$ cat src/rtl/sipo_pkg.sv
// Shared definitions for the SIPO deserializer: FSM state encoding and the
// default word width.
package sipo_pkg;

  localparam int DEFAULT_WIDTH = 8;

  typedef enum logic [1:0] {
    IDLE   = 2'd0,
    SHIFT  = 2'd1,
    PARITY = 2'd2
  } state_t;

endpackage

$ cat src/rtl/sipo_deserializer_if.sv
// Serial input / parallel output bundle for the deserializer.
// slave  : the deserializer side (takes serial bits, drives the word buffer).
// master : the surrounding logic (drives serial bits and outReady).
interface sipo_deserializer_if
  import sipo_pkg::*;
#(
  parameter int WIDTH = DEFAULT_WIDTH
);

  logic             serialIn;
  logic             serialValid;
  logic             frameStart;
  logic [WIDTH-1:0] parallelOut;
  logic             outValid;
  logic             outReady;
  logic             overrun;
  logic             parityError;

  modport slave (
    input  serialIn, serialValid, frameStart, outReady,
    output parallelOut, outValid, overrun, parityError
  );

  modport master (
    output serialIn, serialValid, frameStart, outReady,
    input  parallelOut, outValid, overrun, parityError
  );

endinterface

$ cat src/rtl/sipo_shift_reg.sv
// Shift/placement register for the deserializer. Each load shifts one bit in
// so that, after WIDTH loads, the first bit sits at [WIDTH-1] (MSB_FIRST=1)
// or at [0] (MSB_FIRST=0). A load together with clear starts a fresh word
// whose only content is the incoming bit. o_next exposes the value the
// register takes on a load so the caller can capture a word on the same edge
// that accepts its final bit.
module sipo_shift_reg #(
  parameter int WIDTH     = 8,
  parameter bit MSB_FIRST = 1'b1
) (
  input  logic             clock,
  input  logic             _reset,
  input  logic             i_load,
  input  logic             i_clear,
  input  logic             i_bit,
  output logic [WIDTH-1:0] o_q,
  output logic [WIDTH-1:0] o_next
);

  logic [WIDTH-1:0] r_q;
  logic [WIDTH-1:0] w_base;
  logic [WIDTH-1:0] w_next;

  // Compute the post-shift value, starting from zero when a new frame begins.
  always_comb begin
    w_base = i_clear ? '0 : r_q;
    if (MSB_FIRST) begin
      w_next = {w_base[WIDTH-2:0], i_bit};
    end else begin
      w_next = {i_bit, w_base[WIDTH-1:1]};
    end
  end

  // Shift register state; cleared asynchronously by reset.
  always_ff @(posedge clock or negedge _reset) begin
    if (!_reset) begin
      r_q <= '0;
    end else if (i_load) begin
      r_q <= w_next;
    end else if (i_clear) begin
      r_q <= '0;
    end
  end

  assign o_q    = r_q;
  assign o_next = w_next;

endmodule

$ cat src/rtl/sipo_deserializer.sv
// Parametrised serial-in/parallel-out deserializer. Frames a gated serial
// stream into WIDTH-bit words (bit order set by MSB_FIRST) and presents each
// word through a one-deep valid/ready buffer. A word completing while the
// buffer is full and not being consumed is dropped and flagged on overrun.
// Optional feature macro: DESER_PARITY_EN adds a trailing even-parity bit per
// frame and reports the check on parityError (tied 0 when undefined).
module sipo_deserializer
  import sipo_pkg::*;
#(
  parameter int WIDTH     = DEFAULT_WIDTH,
  parameter bit MSB_FIRST = 1'b1
) (
  input logic                 clock,
  input logic                 _reset,
  sipo_deserializer_if.slave  bus
);

  localparam int               CNT_W    = $clog2(WIDTH + 1);
  localparam logic [CNT_W-1:0] LAST_BIT = CNT_W'(WIDTH - 1);
  localparam logic [CNT_W-1:0] CNT_ONE  = CNT_W'(1);

  state_t           r_state;
  state_t           w_state_nxt;
  logic [CNT_W-1:0] r_bit_cnt;
  logic [CNT_W-1:0] w_bit_cnt_nxt;
  logic             w_load;
  logic             w_clear;
  logic             w_complete;

  logic [WIDTH-1:0] w_shift_q;
  logic [WIDTH-1:0] w_shift_next;
  logic [WIDTH-1:0] w_word;
  logic             w_word_par;

  logic [WIDTH-1:0] r_out_data;
  logic             r_out_valid;
  logic             r_overrun;
  logic             r_par_err;

  sipo_shift_reg #(
    .WIDTH     (WIDTH),
    .MSB_FIRST (MSB_FIRST)
  ) u_shift (
    .clock   (clock),
    ._reset  (_reset),
    .i_load  (w_load),
    .i_clear (w_clear),
    .i_bit   (bus.serialIn),
    .o_q     (w_shift_q),
    .o_next  (w_shift_next)
  );

  // FSM state and bit counter registers.
  always_ff @(posedge clock or negedge _reset) begin
    if (!_reset) begin
      r_state   <= IDLE;
      r_bit_cnt <= '0;
    end else begin
      r_state   <= w_state_nxt;
      r_bit_cnt <= w_bit_cnt_nxt;
    end
  end

  // Next-state logic: frameStart restarts framing from any state; otherwise
  // bits accumulate in SHIFT until the last data bit (then the parity bit).
  always_comb begin
    w_state_nxt   = r_state;
    w_bit_cnt_nxt = r_bit_cnt;
    w_load        = 1'b0;
    w_clear       = 1'b0;
    w_complete    = 1'b0;
    if (bus.serialValid) begin
      if (bus.frameStart) begin
        w_state_nxt   = SHIFT;
        w_bit_cnt_nxt = CNT_ONE;
        w_load        = 1'b1;
        w_clear       = 1'b1;
      end else begin
        unique case (r_state)
          SHIFT: begin
            w_load = 1'b1;
            if (r_bit_cnt == LAST_BIT) begin
`ifdef DESER_PARITY_EN
              w_state_nxt   = PARITY;
              w_bit_cnt_nxt = r_bit_cnt + CNT_ONE;
`else
              w_state_nxt   = IDLE;
              w_bit_cnt_nxt = '0;
              w_complete    = 1'b1;
`endif
            end else begin
              w_bit_cnt_nxt = r_bit_cnt + CNT_ONE;
            end
          end
          PARITY: begin
            w_state_nxt   = IDLE;
            w_bit_cnt_nxt = '0;
            w_complete    = 1'b1;
          end
          default: begin
          end
        endcase
      end
    end
  end

`ifdef DESER_PARITY_EN
  logic r_par_acc;

  // Running XOR of the data bits of the current frame.
  always_ff @(posedge clock or negedge _reset) begin
    if (!_reset) begin
      r_par_acc <= 1'b0;
    end else if (w_load) begin
      r_par_acc <= (w_clear ? 1'b0 : r_par_acc) ^ bus.serialIn;
    end
  end

  // The word is already complete in the shift register when the parity bit
  // arrives; the parity bit itself folds into the error flag.
  assign w_word     = w_shift_q;
  assign w_word_par = r_par_acc ^ bus.serialIn;
`else
  // Completion happens on the last data bit, so capture the post-shift value.
  assign w_word     = w_shift_next;
  assign w_word_par = 1'b0;
`endif

  // One-deep output buffer with overrun detection on a full, stalled buffer.
  always_ff @(posedge clock or negedge _reset) begin
    if (!_reset) begin
      r_out_data  <= '0;
      r_out_valid <= 1'b0;
      r_overrun   <= 1'b0;
      r_par_err   <= 1'b0;
    end else begin
      r_overrun <= 1'b0;
      if (w_complete) begin
        if (!r_out_valid || bus.outReady) begin
          r_out_data  <= w_word;
          r_out_valid <= 1'b1;
          r_par_err   <= w_word_par;
        end else begin
          r_overrun <= 1'b1;
        end
      end else if (r_out_valid && bus.outReady) begin
        r_out_valid <= 1'b0;
      end
    end
  end

  assign bus.parallelOut = r_out_data;
  assign bus.outValid    = r_out_valid;
  assign bus.overrun     = r_overrun;
  assign bus.parityError = r_par_err;

endmodule
$ cat src/flat_wrapper.sv
// flat-port wrapper written by rule: the top's interface ports become plain ports
module sipo_deserializer_flat import sipo_pkg::*;
#(
  parameter int WIDTH     = DEFAULT_WIDTH,
  parameter bit MSB_FIRST = 1'b1
)
  (clock, _reset, bus_serialIn, bus_serialValid, bus_frameStart, bus_outReady, bus_parallelOut, bus_outValid, bus_overrun, bus_parityError);
  sipo_deserializer_if #(.WIDTH(WIDTH)) bus_i ();
  input logic clock;
  input logic _reset;
  input wire logic [$bits(bus_i.serialIn)-1:0] bus_serialIn;
  input wire logic [$bits(bus_i.serialValid)-1:0] bus_serialValid;
  input wire logic [$bits(bus_i.frameStart)-1:0] bus_frameStart;
  input wire logic [$bits(bus_i.outReady)-1:0] bus_outReady;
  output wire logic [$bits(bus_i.parallelOut)-1:0] bus_parallelOut;
  output wire logic [$bits(bus_i.outValid)-1:0] bus_outValid;
  output wire logic [$bits(bus_i.overrun)-1:0] bus_overrun;
  output wire logic [$bits(bus_i.parityError)-1:0] bus_parityError;
  assign bus_i.serialIn = bus_serialIn;
  assign bus_i.serialValid = bus_serialValid;
  assign bus_i.frameStart = bus_frameStart;
  assign bus_i.outReady = bus_outReady;
  assign bus_parallelOut = bus_i.parallelOut;
  assign bus_outValid = bus_i.outValid;
  assign bus_overrun = bus_i.overrun;
  assign bus_parityError = bus_i.parityError;
  sipo_deserializer #(.WIDTH(WIDTH), .MSB_FIRST(MSB_FIRST)) u_core (.clock(clock), ._reset(_reset), .bus(bus_i));
endmodule
$ cat config.mk
export PLATFORM = asap7
export DESIGN_NAME = sipo_deserializer_flat
export DESIGN_NICKNAME = d
export VERILOG_FILES = /design/src/rtl/sipo_pkg.sv /design/src/rtl/sipo_deserializer_if.sv /design/src/rtl/sipo_shift_reg.sv /design/src/rtl/sipo_deserializer.sv /design/src/flat_wrapper.sv
export SDC_FILE = /design/constraint.sdc
export NUM_CORES = 1
export LEC_CHECK = 0
export ABC_AREA = 1
export BUFFER_PORTS_ARGS = -buffer_cell BUFx2_ASAP7_75t_R
export CAP_MARGIN = 25
export CELL_PAD_IN_SITES_DETAIL_PLACEMENT = 1
export CELL_PAD_IN_SITES_GLOBAL_PLACEMENT = 1
export CORE_UTILIZATION = 45
export CORNER = WC
export CTS_CLUSTER_DIAMETER = 40
export DETAILED_ROUTE_END_ITERATION = 6
export HOLD_SLACK_MARGIN = 3.0
export PLACE_DENSITY_LB_ADDON = 0.1
export SLEW_MARGIN = 20
export SYNTH_ARGS = -nofsm -noshare
export SYNTH_HDL_FRONTEND = slang
export SYNTH_HIERARCHICAL = 1
export SYNTH_MINIMUM_KEEP_SIZE = 0
export SYNTH_SLANG_ARGS = --single-unit
$ cat constraint.sdc
# times in ps, capacitances in fF
create_clock -name clock -period 420 [get_ports clock]
set_input_delay 42 -clock clock [delete_from_list [all_inputs] [get_ports clock]]
set_output_delay 42 -clock clock [all_outputs]
set_load 0.5 [all_outputs]
==> flow_summary_export.csv, run 1 <==
group,metric,value,unit
power,total_power,0.1391,mW
timing,slew_viol_final,0,
route,dr.pass1.iters,2,
cts,cts_setup_buffers,0,
yosys,syn_area,20.11,sq um
power,power_density,6053,nW/um^2
run_status,status,"finished clean",
finish,fin_util,53.39,%
finish,n_fill_cell,303,
cts,path_clk_slew,54,ps
floorplanning,die-area,75.41,sq um
timing,tns,0,ps
cts,cts-root-buf,"BUFx2",
flow_run,maxCapViolCount,0,
timing,finalSetupViolCount,0,
worst_setup_path,cp_max_fo,10,
route,drt-wirelength-per-cell,1.329,um
route,vias,1094,
finish,drive_gt1_share,32.16,%
finish,regArea,8.340,sq um
timing,finClkSkew,6.064,ps
timing,hold_violations,0,
placement,io_buffer_count,15,
floorplanning,io_pins,17,
global_route,grt_overflow,0,
route,totalWireLength,291,um
yosys,synth_warnings,34,
placement,dp_hpwl,243.9,um
finish,n_antenna_cell,0,
worst_setup_path,crit_path_start_kind,"flip-flop",
finish,multi_input_area,9.156,sq um
worst_setup_path,end_kind,"flip-flop",
global_route,track_usage,5.192,%
power,peakVddDrop,1.187,mV
power,power.leakage,194.7,nW
placement,gp_congestion,0.4962,
floorplanning,rows,24,
timing,fin_crit,355.7,ps
cts,clk_path_buf_depth,2,
global_route,grt_pass1_vias,1086,
route,first_iter_violations,21,
timing,fmax,2.811,GHz
cts,cts_sinks,22,
finish,nNetsFinal,179,
yosys,synth_cells,135,
cts,cts.htree.levels,1,
cts,clk_latency,68,ps
worst_setup_path,critPathKind,"flip-flop to flip-flop",
timing,worstMarginPinSlew,150.5,ps
timing,rsz0062_at_grt,"false",
floorplanning,core,43.04,sq um
floorplanning,fp.dieH,8.684,um
global_route,grt_max_degree,23,
cts,cts_tree,"done",
worst_setup_path,required,463,ps
cts,cts_buffers,3,
finish,mostFrequentLayoutCells,"22 x DFFASRHQNx1, 22 x TIEHIx1, 21 x BUFx2",
placement,dp_cells,214,
floorplanning,start_util,46.71,%
yosys,synth_area_per_cell,0.1489,sq um
hold_path,hold_path_class,"input pin to flip-flop",
worst_setup_path,cp.arrival,398,ps
timing,min_period_over_period,84.69,%
finish,areaGrowthSynthToFinish,14.28,%
route,viasPerCell,4.995,
timing,relSlewSlack,52.98,%
global_route,grt_pass1_wl,509,um
route,drcViolationCount,0,
finish,layout.cells.non_filler,219,
route,ant_nets,0,
floorplanning,die-width,8.684,um
-- metrics by stage --
stage	hold WS [ps]	worst slack, ps	area [sq um]
floorplan	13.75	90.88	20.98
global placement	75.17	79.25	22.61
detailed placement	74.57	70.34	22.61
CTS	4.674	64.07	22.98
global route	3.226	53.31	22.98
finish	6.535	64.29	22.98
-- state kept, by name (all words and copies together), names as in the netlist --
register and cells:
u_core/bus.parallelOut 8, u_core/u_shift/o_q 7, u_core/r_bit_cnt 4, u_core/bus.outValid 1, u_core/bus.overrun 1, u_core/r_state 1
-- timing repair --
| action | in CTS | in global routing |
|---|---|---|
| hold endpoints to repair | 23 | 0 |
| gates resized for setup | 0 | 0 |
| hold buffers | 2 | 0 |
| setup endpoints to repair | 0 | 0 |
-- area by class of cell --
class	instances	area share [%]
multi-input combinational	76	39.85
tap	48	6.091
tie	23	4.378
clock buffer	3	0.9518
inverter	29	6.726
sequential	22	36.29
timing repair buffer	18	5.711
-- power by group --
group	total [mW]	switching, mW	internal [mW]
logic	0.0582	0.0330	0.0251
clock network	0.0193	0.0135	0.00580
registers	0.0616	0.00629	0.0552
total	0.139	0.0528	0.0861
-- per-layer routing --
metal	track usage [%]	vias to the layer above	wire, um
M7	0	-	0
M6	0	0	0
M5	1.867	0	9
M4	1.351	10	14
M3	10.18	31	145
M2	11.93	597	122
M1	-	456	-
-- worst max-delay path: stages, from the launching register on --
cell,delay (ps)
DFFASRHQNx1,127
NOR2x2,42
NAND2x2,35
INVx3,18
NAND2x2,47
OAI21x1,33
NAND2x2,24
-- final timing paths --
check                                                      startpoint  slack (ps)                               endpoint  cells past startpoint
worst min-delay path                                   bus_frameStart           7        u_core/r_bit_cnt[0]$_DFFE_PN0P_                      3
min in group asynchronous                                      _reset           9  u_core/bus.parallelOut[2]$_DFFE_PN0P_                      2
max in group asynchronous                                      _reset         371        u_core/u_shift/o_q[6]$_DFF_PN0_                      2
worst max register to register        u_core/r_bit_cnt[0]$_DFFE_PN0P_          64  u_core/bus.parallelOut[2]$_DFFE_PN0P_                      6
worst min register to register  u_core/bus.parallelOut[6]$_DFFE_PN0P_          96  u_core/bus.parallelOut[6]$_DFFE_PN0P_                      3
worst max-delay path                  u_core/r_bit_cnt[0]$_DFFE_PN0P_          64  u_core/bus.parallelOut[2]$_DFFE_PN0P_                      6
Power figures use the tool's default switching activity.
==> inputs of run 2 (changes only) <==
clock period = 370 ps   (was 420 ps; I/O delays follow)
==> flow_summary_export.csv, run 2 (same netlist as run 1, synthesis figures left out) <==
group,metric,value,unit
global_route,grt_overflow,0,
worst_setup_path,cp.arrival,386,ps
floorplanning,die-area,75.41,sq um
global_route,grt_pass1_vias,1109,
flow_run,maxCapViolCount,0,
finish,nNetsFinal,182,
finish,multi_input_area,9.156,sq um
timing,finalSetupViolCount,0,
timing,min_period_over_period,92.61,%
route,route.m3.wl,143,um
timing,worstMarginPinSlew,152.7,ps
worst_setup_path,required,413,ps
cts,cts_sinks,22,
global_route,grt_pass1_wl,507,um
floorplanning,rows,24,
route,dr.pass1.iters,2,
worst_setup_path,end_kind,"flip-flop",
worst_setup_path,rrSetupSlack,27,ps
timing,tns,0,ps
placement,gp_congestion,0.4824,
finish,regArea,8.340,sq um
run_status,status,"finished clean",
finish,n_fill_cell,296,
floorplanning,start_util,46.71,%
floorplanning,io_pins,17,
cts,cts_resized,0,
timing,hold_violations,0,
cts,cts_setup_buffers,0,
worst_setup_path,rr_startpoint,"u_core/r_state[0]$_DFFE_PN0P_",
global_route,track_usage,5.137,%
global_route,grt_max_degree,23,
cts,clk_path_buf_depth,2,
route,first_iter_violations,25,
route,totalWireLength,286,um
worst_setup_path,cp_max_fo,10,
floorplanning,fp.dieH,8.684,um
hold_path,hold_path_class,"input pin to async pin",
cts,path_clk_slew,55,ps
worst_setup_path,crit_path_start_kind,"flip-flop",
placement,dp_hpwl,237.2,um
finish,layout.cells.non_filler,222,
worst_setup_path,reg2regPathDepth,6,
power,power.leakage,199.4,nW
cts,cts_tree,"done",
route,ant_nets,0,
finish,largest_reg_flops,8,
route,drt-m2-wl,117,um
floorplanning,core,43.04,sq um
route,drt-wirelength-per-cell,1.288,um
route,viasPerCell,5.032,
cts,clk_latency,68,ps
finish,n_antenna_cell,0,
floorplanning,die-width,8.684,um
finish,final_common_cell,"BUFx2",
timing,fmax,2.918,GHz
worst_setup_path,crit-reg2reg-capture,"u_core/bus.parallelOut[2]$_DFFE_PN0P_",
route,m4_length,18,um
cts,cts-root-buf,"BUFx2",
timing,finClkSkew,6.328,ps
cts,holdBufCountCts,3,
finish,drive_gt1_share,33.33,%
timing,relSlewSlack,52.27,%
timing,fin_crit,342.7,ps
cts,cts_buffers,3,
route,highest_layer,"M5",
finish,areaGrowthSynthToFinish,15.74,%
finish,mostFrequentLayoutCells,"23 x BUFx2, 22 x DFFASRHQNx1, 22 x TIEHIx1",
placement,dp_cells,216,
route,drcViolationCount,0,
cts,cts.htree.levels,1,
placement,io_buffer_count,15,
route,vias,1117,
power,peakVddDrop,1.472,mV
worst_setup_path,critPathKind,"flip-flop to flip-flop",
timing,rsz0062_at_grt,"false",
timing,slew_viol_final,0,
power,power_density,6813,nW/um^2
## run 2: layer usage
metal	up-vias	GRT usage [%]
M4	7	1.297
M1	462	-
M2	611	11.60
M5	0	1.640
M6	0	0
M7	-	0
M3	37	10.43
## run 2: area by class of cell
class	count	area share (%)
tie	23	4.323
inverter	29	6.642
clock buffer	3	0.9398
tap	48	6.015
timing repair buffer	21	6.892
multi-input combinational	76	39.35
sequential	22	35.84
## run 2: report_power, final
group	internal, mW	total, mW	leakage (nW)	switching (mW)
clock	0.00659	0.0218	2.83	0.0152
sequential	0.0627	0.0694	48.4	0.00663
combinational	0.0293	0.0673	148	0.0379
total	0.0986	0.159	199	0.0597
## run 2: through the flow
stage                     total power [mW]  hold slack (ps)  instance area, sq um  utilization (%)  setup WS (ps)
final                               0.1585            5.732                 23.27            54.07          27.35
after global routing                0.1658            7.118                 23.27            54.07          10.82
after CTS                           0.1605            5.633                 23.27            54.07          25.30
after detailed placement            0.1390            69.74                 22.83            53.05          31.09
after global placement              0.1377            70.29                 22.83            53.05          35.61
after floorplan                     0.1246            8.752                 20.98                -          40.88
## run 2: worst max-delay path by stage
stage	start	to	slack, ps
after detailed placement	u_core/r_state[0]$_DFFE_PN0P_	u_core/bus.parallelOut[6]$_DFFE_PN0P_	31
final	u_core/r_state[0]$_DFFE_PN0P_	u_core/bus.parallelOut[2]$_DFFE_PN0P_	27
after CTS	u_core/r_state[0]$_DFFE_PN0P_	u_core/bus.parallelOut[6]$_DFFE_PN0P_	25
after global routing	u_core/r_state[0]$_DFFE_PN0P_	u_core/bus.parallelOut[2]$_DFFE_PN0P_	11
after global placement	u_core/r_state[0]$_DFFE_PN0P_	u_core/bus.parallelOut[2]$_DFFE_PN0P_	36
after floorplan	u_core/r_bit_cnt[0]$_DFFE_PN0P_	u_core/bus.parallelOut[0]$_DFFE_PN0P_	41
## run 2: worst max-delay path, stage by stage, from the launching register on
cell	delay, ps
DFFASRHQNx1	117
INVx1	26
NAND2x1	32
NOR2x1	33
NAND2x2	51
OAI21x1	34
NAND2x2	23
